**config.mk**
```make
export PLATFORM = ihp-sg13g2
export DESIGN_NAME = dmem_arbiter_flat
export DESIGN_NICKNAME = d
export VERILOG_FILES = /design/src/rtl/dmem_arbiter_if.sv /design/src/rtl/dmem_arbiter.sv /design/src/flat_wrapper.sv
export SDC_FILE = /design/constraint.sdc
export NUM_CORES = 1
export LEC_CHECK = 0
export ABC_AREA = 1
export ABC_CLOCK_PERIOD_IN_PS = 1700
export BUFFER_PORTS_ARGS = -buffer_cell sg13g2_buf_2
export CAP_MARGIN = 20
export CELL_PAD_IN_SITES_DETAIL_PLACEMENT = 0
export CELL_PAD_IN_SITES_GLOBAL_PLACEMENT = 2
export CORE_AREA = 25 25 191 194
export CTS_CLUSTER_SIZE = 7
export DETAILED_ROUTE_END_ITERATION = 12
export DIE_AREA = 0 0 216 219
export GPL_ROUTABILITY_DRIVEN = 1
export GPL_TIMING_DRIVEN = 0
export PLACE_DENSITY_LB_ADDON = 0.1
export REMOVE_ABC_BUFFERS = 1
export SLEW_MARGIN = 20
export SYNTH_ARGS = -nofsm -noshare
export SYNTH_HDL_FRONTEND = slang
export SYNTH_SLANG_ARGS = --single-unit
```
**constraint.sdc**
```tcl
create_clock -name clk -period 1.7 [get_ports clk]
set_input_delay 0.085 -clock clk [delete_from_list [all_inputs] [get_ports clk]]
set_output_delay 0.085 -clock clk [all_outputs]
set_load 0.01 [all_outputs]
```
**src/rtl/dmem_arbiter_if.sv**
```systemverilog
// dmem_arbiter_if: one requester's data-memory port (request, write data, grant, read/error response).
interface dmem_arbiter_if;
  logic req;
  logic we;
  logic [31:0] addr;
  logic [31:0] wdata;
  logic gnt;
  logic rvalid;
  logic [31:0] rdata;
  logic err;
  modport master (output req, we, addr, wdata, input gnt, rvalid, rdata, err);
  modport slave (input req, we, addr, wdata, output gnt, rvalid, rdata, err);
endinterface

```
**src/rtl/dmem_arbiter.sv**
```systemverilog
// dmem_arbiter: two-requester round-robin data-memory arbiter, 1-cycle read latency, contention counter.
// Define DMEM_ARB_BOUNDS_CHECK_EN to block accesses above MEM_MAX and report them on mN_err.
module dmem_arbiter #(
  parameter int unsigned MEM_MAX = 10000,
  parameter int CNT_W = 16
) (
  input  logic             clk,
  input  logic             reset,
  dmem_arbiter_if.slave    m0,
  dmem_arbiter_if.slave    m1,
  output logic             mem_we,
  output logic [31:0]      mem_addr,
  output logic [31:0]      mem_wd,
  input  logic [31:0]      mem_rd,
  output logic [CNT_W-1:0] conflict_cnt
);
`ifdef DMEM_ARB_BOUNDS_CHECK_EN
  localparam bit BOUNDS = 1'b1;
`else
  localparam bit BOUNDS = 1'b0;
`endif
  logic last_q, last_d;
  logic pend_rd_q, pend_rd_d;
  logic pend_err_q, pend_err_d;
  logic pend_id_q, pend_id_d;
  logic [CNT_W-1:0] cnt_q, cnt_d;
  logic gnt0, gnt1, acc, sel, we, oob;
  logic [31:0] addr, wdata;
  // last_q names the requester granted most recently; the other one wins the next contention
  always_comb begin
    gnt0 = !reset && m0.req && (!m1.req || last_q);
    gnt1 = !reset && m1.req && (!m0.req || !last_q);
    acc = gnt0 || gnt1;
    sel = gnt1;
    we = sel ? m1.we : m0.we;
    addr = sel ? m1.addr : m0.addr;
    wdata = sel ? m1.wdata : m0.wdata;
    oob = BOUNDS && acc && (addr > MEM_MAX);
    last_d = acc ? sel : last_q;
    pend_rd_d = acc && !we;
    pend_err_d = oob;
    pend_id_d = sel;
    cnt_d = (m0.req && m1.req && !(&cnt_q)) ? cnt_q + CNT_W'(1) : cnt_q;
  end
  always_ff @(posedge clk) begin
    if (reset) begin
      last_q <= 1'b1;
      pend_rd_q <= 1'b0;
      pend_err_q <= 1'b0;
      pend_id_q <= 1'b0;
      cnt_q <= '0;
    end else begin
      last_q <= last_d;
      pend_rd_q <= pend_rd_d;
      pend_err_q <= pend_err_d;
      pend_id_q <= pend_id_d;
      cnt_q <= cnt_d;
    end
  end
  assign mem_we = acc && we && !oob;
  assign mem_addr = (acc && !oob) ? addr : 32'd0;
  assign mem_wd = acc ? wdata : 32'd0;
  assign conflict_cnt = cnt_q;
  assign m0.gnt = gnt0;
  assign m1.gnt = gnt1;
  // responses are masked during reset so a read accepted just before reset never surfaces
  assign m0.rvalid = !reset && pend_rd_q && !pend_id_q;
  assign m1.rvalid = !reset && pend_rd_q && pend_id_q;
  assign m0.rdata = (m0.rvalid && !pend_err_q) ? mem_rd : 32'd0;
  assign m1.rdata = (m1.rvalid && !pend_err_q) ? mem_rd : 32'd0;
  assign m0.err = !reset && pend_err_q && !pend_id_q;
  assign m1.err = !reset && pend_err_q && pend_id_q;
endmodule

```
**src/flat_wrapper.sv**
```systemverilog
// flat-port wrapper written by rule: the top's interface ports become plain ports
module dmem_arbiter_flat 
#(
  parameter int unsigned MEM_MAX = 10000,
  parameter int CNT_W = 16
)
  (clk, reset, mem_we, mem_addr, mem_wd, mem_rd, conflict_cnt, m0_req, m0_we, m0_addr, m0_wdata, m0_gnt, m0_rvalid, m0_rdata, m0_err, m1_req, m1_we, m1_addr, m1_wdata, m1_gnt, m1_rvalid, m1_rdata, m1_err);
  dmem_arbiter_if m0_i ();
  dmem_arbiter_if m1_i ();
  input  logic clk;
  input  logic reset;
  output logic mem_we;
  output logic [31:0] mem_addr;
  output logic [31:0] mem_wd;
  input  logic [31:0] mem_rd;
  output logic [CNT_W-1:0] conflict_cnt;
  input wire logic [$bits(m0_i.req)-1:0] m0_req;
  input wire logic [$bits(m0_i.we)-1:0] m0_we;
  input wire logic [$bits(m0_i.addr)-1:0] m0_addr;
  input wire logic [$bits(m0_i.wdata)-1:0] m0_wdata;
  output wire logic [$bits(m0_i.gnt)-1:0] m0_gnt;
  output wire logic [$bits(m0_i.rvalid)-1:0] m0_rvalid;
  output wire logic [$bits(m0_i.rdata)-1:0] m0_rdata;
  output wire logic [$bits(m0_i.err)-1:0] m0_err;
  input wire logic [$bits(m1_i.req)-1:0] m1_req;
  input wire logic [$bits(m1_i.we)-1:0] m1_we;
  input wire logic [$bits(m1_i.addr)-1:0] m1_addr;
  input wire logic [$bits(m1_i.wdata)-1:0] m1_wdata;
  output wire logic [$bits(m1_i.gnt)-1:0] m1_gnt;
  output wire logic [$bits(m1_i.rvalid)-1:0] m1_rvalid;
  output wire logic [$bits(m1_i.rdata)-1:0] m1_rdata;
  output wire logic [$bits(m1_i.err)-1:0] m1_err;
  assign m0_i.req = m0_req;
  assign m0_i.we = m0_we;
  assign m0_i.addr = m0_addr;
  assign m0_i.wdata = m0_wdata;
  assign m0_gnt = m0_i.gnt;
  assign m0_rvalid = m0_i.rvalid;
  assign m0_rdata = m0_i.rdata;
  assign m0_err = m0_i.err;
  assign m1_i.req = m1_req;
  assign m1_i.we = m1_we;
  assign m1_i.addr = m1_addr;
  assign m1_i.wdata = m1_wdata;
  assign m1_gnt = m1_i.gnt;
  assign m1_rvalid = m1_i.rvalid;
  assign m1_rdata = m1_i.rdata;
  assign m1_err = m1_i.err;
  dmem_arbiter #(.MEM_MAX(MEM_MAX), .CNT_W(CNT_W)) u_core (.clk(clk), .reset(reset), .m0(m0_i), .m1(m1_i), .mem_we(mem_we), .mem_addr(mem_addr), .mem_wd(mem_wd), .mem_rd(mem_rd), .conflict_cnt(conflict_cnt));
endmodule
```
==> results of run 1 <==
[cells by family (layout without fill, tap and decap cells)]
family / Yosys count / after routing / synth area share, %
AO/OA/AOI/OAI: 140 / 140 / 29.2
flip-flops: 19 / 19 / 21.4
buffers and inverters: 151 / 493 / 21.0
AND/OR/NAND/NOR: 146 / 146 / 26.7
other: 2 / 21 / 0.334
XOR/XNOR: 4 / 4 / 1.34
[power by group]
group | total [uW] | internal, uW | switching (uW)
Sequential | 619 | 615 | 3.65
Clock | 346 | 218 | 126
Combinational | 495 | 235 | 260
Total | 1460 | 1070 | 389
[state kept, by name (all words and copies together) (netlist names)]
name                 cells
u_core.pend_id_q         1
u_core.last_q            1
u_core.conflict_cnt     16
u_core.pend_rd_q         1
[cells in the mapped netlist, types with 3 or more instances]
cell type | number | area, um^2
a21oi_1 | 137 | 1240
nand3_1 | 14 | 127
inv_1 | 117 | 637
nand2_2 | 3 | 32.7
nand2b_1 | 4 | 36.3
nor3_1 | 3 | 27.2
nor2b_1 | 10 | 90.7
buf_1 | 29 | 210
nand4_1 | 3 | 32.7
nand2_1 | 26 | 189
dfrbpq_1 | 19 | 931
xnor2_1 | 3 | 43.5
nor2_1 | 78 | 566
o21ai_1 | 3 | 27.2
[worst paths after layout]
| kind | startpoint | endpoint | slack, ps | cells after the start |
|---|---|---|---|---|
| max | u_core.conflict_cnt[0] | u_core.conflict_cnt[8] | 180 | 10 |
| min | m0_req | u_core.last_q | 110 | 2 |
| max reg2reg | u_core.conflict_cnt[0] | u_core.conflict_cnt[8] | 180 | 10 |
| min reg2reg | u_core.last_q | u_core.last_q | 320 | 2 |
[layout make-up]
class / instances / area, um^2 / area share (%)
clock inverter: 1 / 5.44 / 0.0716
sequential: 19 / 931 / 12.2
clock buffer: 5 / 118 / 1.55
timing repair buffer: 369 / 3260 / 42.9
multi-input combinational: 290 / 2490 / 32.7
inverter: 118 / 644 / 8.47
tie: 21 / 152 / 2.00
[layer usage]
| layer | vias up | part of all wire (%) | routed length (um) | track usage, % |
|---|---|---|---|---|
| Metal1 | 2128 | - | - | - |
| Metal2 | 1647 | 50 | 12200 | 14.8 |
| Metal3 | 36 | 49 | 12100 | 11.7 |
| Metal4 | 0 | 1.2 | 302 | 0.232 |
| Metal5 | - | 0 | 0 | 0 |
[stage by stage]
step | total power [uW] | instance area [um^2] | hold slack [ps] | setup WS (ps) | util, %
after floorplan | 825 | 4220 | 138 | -319 | -
after global placement | 1130 | 7070 | 252 | -1350 | 25.7
after detailed placement | 1120 | 7440 | 257 | -68.8 | 27.1
after CTS | 1480 | 7570 | 102 | 35.4 | 27.6
after global routing | 1550 | 7600 | 102 | -23.1 | 27.7
final | 1460 | 7600 | 106 | 177 | 27.7
[worst max-delay path, cell delays in order, from the launching register on]
cell	delay, ps
dfrbpq_1	220
nand2_2	90
nor3_2	150
nand4_1	150
buf_2	110
nor3_1	110
nand4_1	140
buf_1	170
nand2_1	120
nand2_1	70
a21oi_1	70
[timing repair]
action / 4_1_cts / 5_1_grt
setup buffers: 1 / 3
pin swaps: 1 / 1
setup endpoints to repair: 5 / 36
resized for setup: 0 / 8
==> flow_metrics.tcl, run 1 <==
set metrics [dict create \
    fp.dieArea_um2 47300 \
    layout_commonest_cell "buf_2" \
    insertion_delay_ps 140 \
    drc 0 \
    hp-class "in -> reg" \
    syn_to_final_growth_pct 75.0 \
    grt_pass1_vias 3990 \
    grt_util_all_layers_pct 6.60 \
    drt-pass1-iter-count 4 \
    leakagePower_uw 1.26 \
    via_count 3811 \
    synth.avg_cell_area_um2 9.41 \
    grt_overflow 0 \
    drtIter0Drc 135 \
    viasPerCell 4.63 \
    wire_per_inst_um 29.9 \
    die_h_um 219 \
    drv_slew 0 \
    final.setup.tns_ps 0 \
    dp_cells 813 \
    antenna_found_initial 0 \
    start_util_pct 15.8 \
    setup_viol 0 \
    io_pins 317 \
    hold_buffers 0 \
    grt_pass1_wl_um 33700 \
    row_count 44 \
    yosysSeqAreaShare_pct 21.4 \
    die_w_um 216 \
    nFillCells 2067 \
    arrival_ps 1540 \
    place_hpwl_um 22200 \
    netlist_area_um2 4350 \
    drive_gt1_share_pct 40.8 \
    status "complete, no violations" \
    period_needed_ps 1520 \
    cts.sinks 19 \
    power_density_nw_per_um2 192 \
    num_antenna_cells 0 \
    yosys_warnings 1 \
    crit_path_end_kind "flop" \
    relSlewSlack_pct 92.1 \
    numCtsBuffers 5 \
    cts_max_path_buffers 2 \
    required_ps 1720 \
    critical_path_class "reg -> reg" \
    netlist_instances 462 \
    synthFlopType "dfrbpq_1" \
    ant_nets 0 \
    cts_root_buffer "buf_8" \
    worst_pin_slew_ps 198 \
    stdcell_count 823 \
    path_clk_slew_ps 30 \
    htree_levels 2 \
    hold_viol 0 \
    port_buffers 314 \
    final_cell_mix "323 x buf_2, 137 x a21oi_1, 118 x inv_1" \
    tritoncts "built" \
    grt_max_degree 9 \
    final.setup_skew_ps 2.01 \
    cap_viol_max_count 0 \
    gp_congestion 0.636 \
    startpoint_type "flop" \
    min_period_over_period_pct 89.6 \
    core_um2 27500 \
    cp_max_fo 7 \
    synth-seq-cells 19 \
    peakVddDrop_mv 3.09 \
    routed_wl_um 24600 \
    fin_nets 990 \
    drv_fanout 0 \
    nWellTaps 0 \
    synth_cell_types 25 \
    timing.fmax_ghz 0.656 \
]
Power figures use the tool's default switching activity.
==> run 2, diff against run 1 <==
--- a/config.mk
+++ b/config.mk
@@ -9,15 +9,12 @@
 export ABC_CLOCK_PERIOD_IN_PS = 1700
 export BUFFER_PORTS_ARGS = -buffer_cell sg13g2_buf_2
 export CAP_MARGIN = 20
-export CELL_PAD_IN_SITES_DETAIL_PLACEMENT = 0
-export CELL_PAD_IN_SITES_GLOBAL_PLACEMENT = 2
-export CORE_AREA = 25 25 191 194
+export CORE_AREA = 25 25 135 138
 export CTS_CLUSTER_SIZE = 7
 export DETAILED_ROUTE_END_ITERATION = 12
-export DIE_AREA = 0 0 216 219
+export DIE_AREA = 0 0 160 163
 export GPL_ROUTABILITY_DRIVEN = 1
-export GPL_TIMING_DRIVEN = 0
-export PLACE_DENSITY_LB_ADDON = 0.1
+export PLACE_DENSITY = 0.81
 export REMOVE_ABC_BUFFERS = 1
 export SLEW_MARGIN = 20
 export SYNTH_ARGS = -nofsm -noshare
==> run 2 against run 1 <==
  * Register-to-register slack worse by 20 ps
  * Flip-flop and latch count unchanged
  * Final area about the same
  * Sequential power about the same
  * Combinational power up 1%
  * Routed wire length down 11%
  * Sequential share of layout area about the same
==> flow_metrics.tcl, run 2 (same netlist as run 1, synthesis figures left out) <==
set metrics [dict create \
    status "complete, no violations" \
    drive_gt1_share_pct 41.3 \
    via_count 4086 \
    grt_util_all_layers_pct 10.7 \
    htree_levels 2 \
    hold_depth 2 \
    cts_max_path_buffers 2 \
    grt_overflow 0 \
    place_ws_ps 145 \
    tritoncts "built" \
    fp.dieArea_um2 26100 \
    nWellTaps 0 \
    crit_path_end_kind "flop" \
    final.setup_skew_ps 2.97 \
    crit_start "u_core.conflict_cnt[0]" \
    ant_nets 0 \
    arrival_ps 1610 \
    timing.fmax_ghz 0.646 \
    largest_reg_flops 16 \
    routed_wl_um 21900 \
    setup_viol 0 \
    worst_pin_slew_ps 215 \
    dp_cells 813 \
    p_total_uw 1320 \
    antenna_found_initial 0 \
    final.setup.tns_ps 0 \
    port_buffers 314 \
    drt-pass1-iter-count 7 \
    slowest_stage "dfrbpq_1" \
    critical_path_class "reg -> reg" \
    num_antenna_cells 0 \
    fin_nets 991 \
    grt_pass1_vias 3913 \
    row_count 29 \
    final_cell_mix "323 x buf_2, 137 x a21oi_1, 118 x inv_1" \
    wire_per_inst_um 26.6 \
    cpLargestDelayFamily "simple AND/OR/NAND/NOR gates" \
    start_util_pct 36.2 \
    reg2reg_from "u_core.conflict_cnt[0]" \
    grt_pass1_wl_um 30500 \
    final_util_pct 63.4 \
    period_needed_ps 1550 \
    place_hpwl_um 19900 \
    crit_path_end "u_core.conflict_cnt[1]" \
    gp_congestion 0.688 \
    numCtsBuffers 5 \
    cap_viol_max_count 0 \
    hp-class "in -> reg" \
    peakVddDrop_mv 4.07 \
    drv_slew 0 \
    r2r_cells 11 \
    path_clk_slew_ps 40 \
    layout_commonest_cell "buf_2" \
    core_um2 12000 \
    drc 0 \
    path_depth 11 \
    startpoint_type "flop" \
    reg2reg_to "u_core.conflict_cnt[1]" \
    min_period_over_period_pct 91.0 \
    relSlewSlack_pct 91.4 \
    viasPerCell 4.96 \
    cp_max_fo 5 \
    cts_root_buffer "buf_4" \
    fin_ws_ps 152 \
    hold_viol 0 \
    cts.sinks 19 \
    rsz0062_at_grt "false" \
    io_pins 317 \
    syn_to_final_growth_pct 75.1 \
    crit_chain "nand2_2, nor3_2, nand4_1, buf_2, nor3_2, nand4_1, buf_1, buf_1, nand2_1, nand2_1, a21oi_1" \
    required_ps 1760 \
    r2r_slack_ps 150 \
    die_h_um 163 \
    stdcell_count 824 \
    critical_path_buf_inv_count 3 \
    drv_fanout 0 \
    die_w_um 160 \
    power_density_nw_per_um2 174 \
    drtIter0Drc 260 \
    leakagePower_uw 0.323 \
    critical-path-max-stage-delay_ps 220 \
    grt_max_degree 9 \
    insertion_delay_ps 190 \
]
==> run 2: final cells by class <==
| cell class | instances | area, um^2 |
|---|---|---|
| clock buffer | 5 | 72.6 |
| fill | 683 | 4390 |
| clock inverter | 1 | 5.44 |
| tie | 21 | 152 |
| multi-input combinational | 290 | 2500 |
| timing repair buffer | 370 | 3300 |
| inverter | 118 | 644 |
| sequential | 19 | 931 |
==> run 2: how the worst min path moves through the flow <==
| stage | start | endpoint | slack, ps |
|---|---|---|---|
| 3_5_place_dp | m0_req | u_core.last_q | 250 |
| 3_3_place_gp | m0_req | u_core.last_q | 250 |
| 5_1_grt | m0_req | u_core.last_q | 60 |
| 4_1_cts | m0_req | u_core.last_q | 50 |
| 2_1_floorplan | reset | u_core.conflict_cnt[15] | 140 |
| 6_report | m0_req | u_core.last_q | 60 |
==> run 2: per-layer routing <==
| layer | wire, um | GRT usage, % |
|---|---|---|
| Metal4 | 709 | 0 |
| Metal3 | 10700 | 18.7 |
| Metal2 | 10400 | 24.8 |
| Metal5 | 43 | 0 |
==> run 2: worst reg2reg max path, stage delays in order (launching register included) <==
cell and delay, ps:
dfrbpq_1 220, nand2_2 90, nor3_2 170, nand4_1 150, buf_2 120, nor3_2 80, nand4_1 170, buf_1 150
buf_1 120, nand2_1 60, nand2_1 50, a21oi_1 60
==> run 2: stage by stage <==
stage	cell area, um^2	hold slack (ps)
5_1_grt	7610	62.6
3_3_place_gp	7480	250
2_1_floorplan	4220	138
6_report	7610	58.9
4_1_cts	7560	53.8
3_5_place_dp	7480	251
==> run 2: repair_timing <==
action / in CTS / in global routing
gates resized for setup: 0 / 2
hold buffers: 0 / 0
setup buffers: 0 / 5
setup endpoints to repair: 0 / 24
hold endpoints to repair: 0 / 0
==> run 2: power breakdown <==
part | internal, uW | switching, uW
registers | 614 | 3.33
logic | 239 | 262
clock network | 110 | 94.7
==> run 3, diff against run 2 <==
--- a/config.mk
+++ b/config.mk
@@ -9,12 +9,15 @@
 export ABC_CLOCK_PERIOD_IN_PS = 1700
 export BUFFER_PORTS_ARGS = -buffer_cell sg13g2_buf_2
 export CAP_MARGIN = 20
-export CORE_AREA = 25 25 135 138
+export CELL_PAD_IN_SITES_DETAIL_PLACEMENT = 1
+export CELL_PAD_IN_SITES_GLOBAL_PLACEMENT = 1
+export CORE_AREA = 25 25 167 170
+export CTS_CLUSTER_DIAMETER = 40
 export CTS_CLUSTER_SIZE = 7
 export DETAILED_ROUTE_END_ITERATION = 12
-export DIE_AREA = 0 0 160 163
+export DIE_AREA = 0 0 192 195
 export GPL_ROUTABILITY_DRIVEN = 1
-export PLACE_DENSITY = 0.81
+export PLACE_DENSITY_LB_ADDON = 0.1
 export REMOVE_ABC_BUFFERS = 1
 export SLEW_MARGIN = 20
 export SYNTH_ARGS = -nofsm -noshare
==> run 3 against run 2 <==
  * Routed wire length rose by 10%
  * Global-route usage decreased by 2.4 points
  * Critical path type unchanged
  * Utilization is 25 points lower
  * Count of clock-buffer cells in the layout did not move
  * Flip-flop and latch count stayed put
  * Final area barely moved
  * Worst setup slack better by 39 ps
  * Total power is 10% higher
  * Highest routed layer is now Metal4
  * Non-clock buffer count unchanged
  * First-iteration DRC count is 13% lower
  * Critical path depth down 1
==> flow_metrics.tcl, run 3 (same netlist as run 1, synthesis figures left out) <==
set metrics [dict create \
    nFillCells 1665 \
    relSlewSlack_pct 91.8 \
    setup_viol 0 \
    status "complete, no violations" \
    p_sw_uw 388 \
    routed_wl_um 24200 \
    period_needed_ps 1510 \
    grt_max_degree 9 \
    rsz0062_at_grt "false" \
    drt-pass1-iter-count 4 \
    cts_root_buffer "buf_8" \
    leakagePower_uw 0.706 \
    hp-class "in -> reg" \
    final.setup_skew_ps 1.97 \
    port_buffers 314 \
    fp.dieArea_um2 37400 \
    critical_path_class "reg -> reg" \
    drtIter0Drc 227 \
    num_antenna_cells 0 \
    ant_nets 0 \
    dpl_cell_area_um2 7470 \
    p_sw_share_pct 26.6 \
    comb_power_share_pct 34.3 \
    cts.sinks 19 \
    fin_nets 991 \
    hold_viol 0 \
    critical-path-max-stage-delay_ps 210 \
    drt-metal2-wl_um 11900 \
    wire_per_inst_um 29.4 \
    drc 0 \
    final_cell_mix "315 x buf_2, 137 x a21oi_1, 118 x inv_1" \
    p_int_uw 1070 \
    required_ps 1710 \
    crit_path_end_kind "flop" \
    htree_levels 2 \
    numCtsBuffers 5 \
    startpoint_type "flop" \
    place_hpwl_um 22200 \
    insertion_delay_ps 140 \
    power_density_nw_per_um2 192 \
    viasPerCell 4.61 \
    wl_metal3_um 12200 \
    antenna_found_initial 0 \
    drv_slew 0 \
    timing.fmax_ghz 0.663 \
    cts_max_path_buffers 2 \
    crit_chain "nand2_2, nor3_2, nand4_1, buf_2, nor3_1, nand4_1, buf_1, nand2_2, nand2_1, a21oi_1" \
    grt_util_all_layers_pct 8.26 \
    cp_max_fo 8 \
    nWellTaps 0 \
    peakVddDrop_mv 2.68 \
    cap_viol_max_count 0 \
    hold_buffers 0 \
    p_total_uw 1460 \
    start_util_pct 22.0 \
    drive_gt1_share_pct 40.0 \
    largest_reg_flops 16 \
    grt_pass1_wl_um 33600 \
    grt_pass1_vias 4192 \
    io_pins 317 \
    die_h_um 195 \
    die_w_um 192 \
    row_count 37 \
    grt_overflow 0 \
    path_clk_slew_ps 30 \
    worst_pin_slew_ps 206 \
    arrival_ps 1520 \
    drv_fanout 0 \
    min_period_over_period_pct 88.8 \
    clkPwrFrac_pct 23.2 \
    tritoncts "built" \
    via_count 3801 \
    core_um2 19700 \
    fin_area_um2 7620 \
    gp_congestion 0.647 \
    layout_commonest_cell "buf_2" \
    wl_metal4_um 161 \
    slowest_stage "dfrbpq_1" \
    syn_to_final_growth_pct 75.3 \
    power_frac_seq_pct 42.4 \
]
==> run 3: through the flow <==
stage / hold slack (ps) / setup WS, ps / util [%] / std cells / setup TNS, ps
final: 106 / 191 / 38.6 / 824 / 0
after global routing: 104 / 1.23 / 38.6 / 824 / 0
after CTS: 99.5 / 124 / 38.5 / 822 / 0
after detailed placement: 252 / 150 / 37.9 / 816 / 0
after global placement: 251 / 255 / 37.9 / 816 / 0
after floorplan: 138 / -319 / - / 448 / -21040
==> run 3: path summary, 6_finish.rpt <==
| kind | startpoint | depth (start not counted) | slack, ps | to |
|---|---|---|---|---|
| max | u_core.conflict_cnt[0] | 10 | 190 | u_core.conflict_cnt[4] |
| min | m0_req | 2 | 110 | u_core.last_q |
| max reg2reg | u_core.conflict_cnt[0] | 10 | 190 | u_core.conflict_cnt[4] |
| min reg2reg | u_core.last_q | 2 | 320 | u_core.last_q |
==> run 3: layer usage <==
layer	part of all wire (%)	vias to the layer above	global-route usage, %
Metal3	50	28	14.9
Metal4	0.67	0	0
Metal1	-	2131	-
Metal2	49	1642	18.4
Metal5	0	-	0
==> run 3: final cells by class <==
type	instances	area, um^2	area share [%]
repair buffers	370	3270	43.0
multi-input cells	290	2490	32.7
flip-flops and latches	19	931	12.2
inverters	118	644	8.46
tie cells	21	152	2.00
clock buffers	5	118	1.55
clock inverters	1	5.44	0.0715
==> run 3: power by group through the flow <==
stage / Sequential, uW / Clock [uW] / Combinational, uW
finish: 619 / 339 / 501
global route: 619 / 372 / 555
CTS: 619 / 352 / 506
detailed placement: 624 / 0 / 504
global placement: 624 / 0 / 493
floorplan: 624 / 0 / 201
==> run 3: worst max-delay path, delay by kind of cell (launching register included) <==
kind,cells,cell delay (ps)
buffers and inverters,2,300
AOI/OAI and AO/OA,1,70
and+or+nand+nor,7,800
DFF,1,210
==> run 3: timing repair <==
action                                 4_1_cts  5_1_grt
endpoints found under the hold margin        0        0
setup buffers                                0        2
setup endpoints to repair                    0       12
gates resized for setup                      0        1
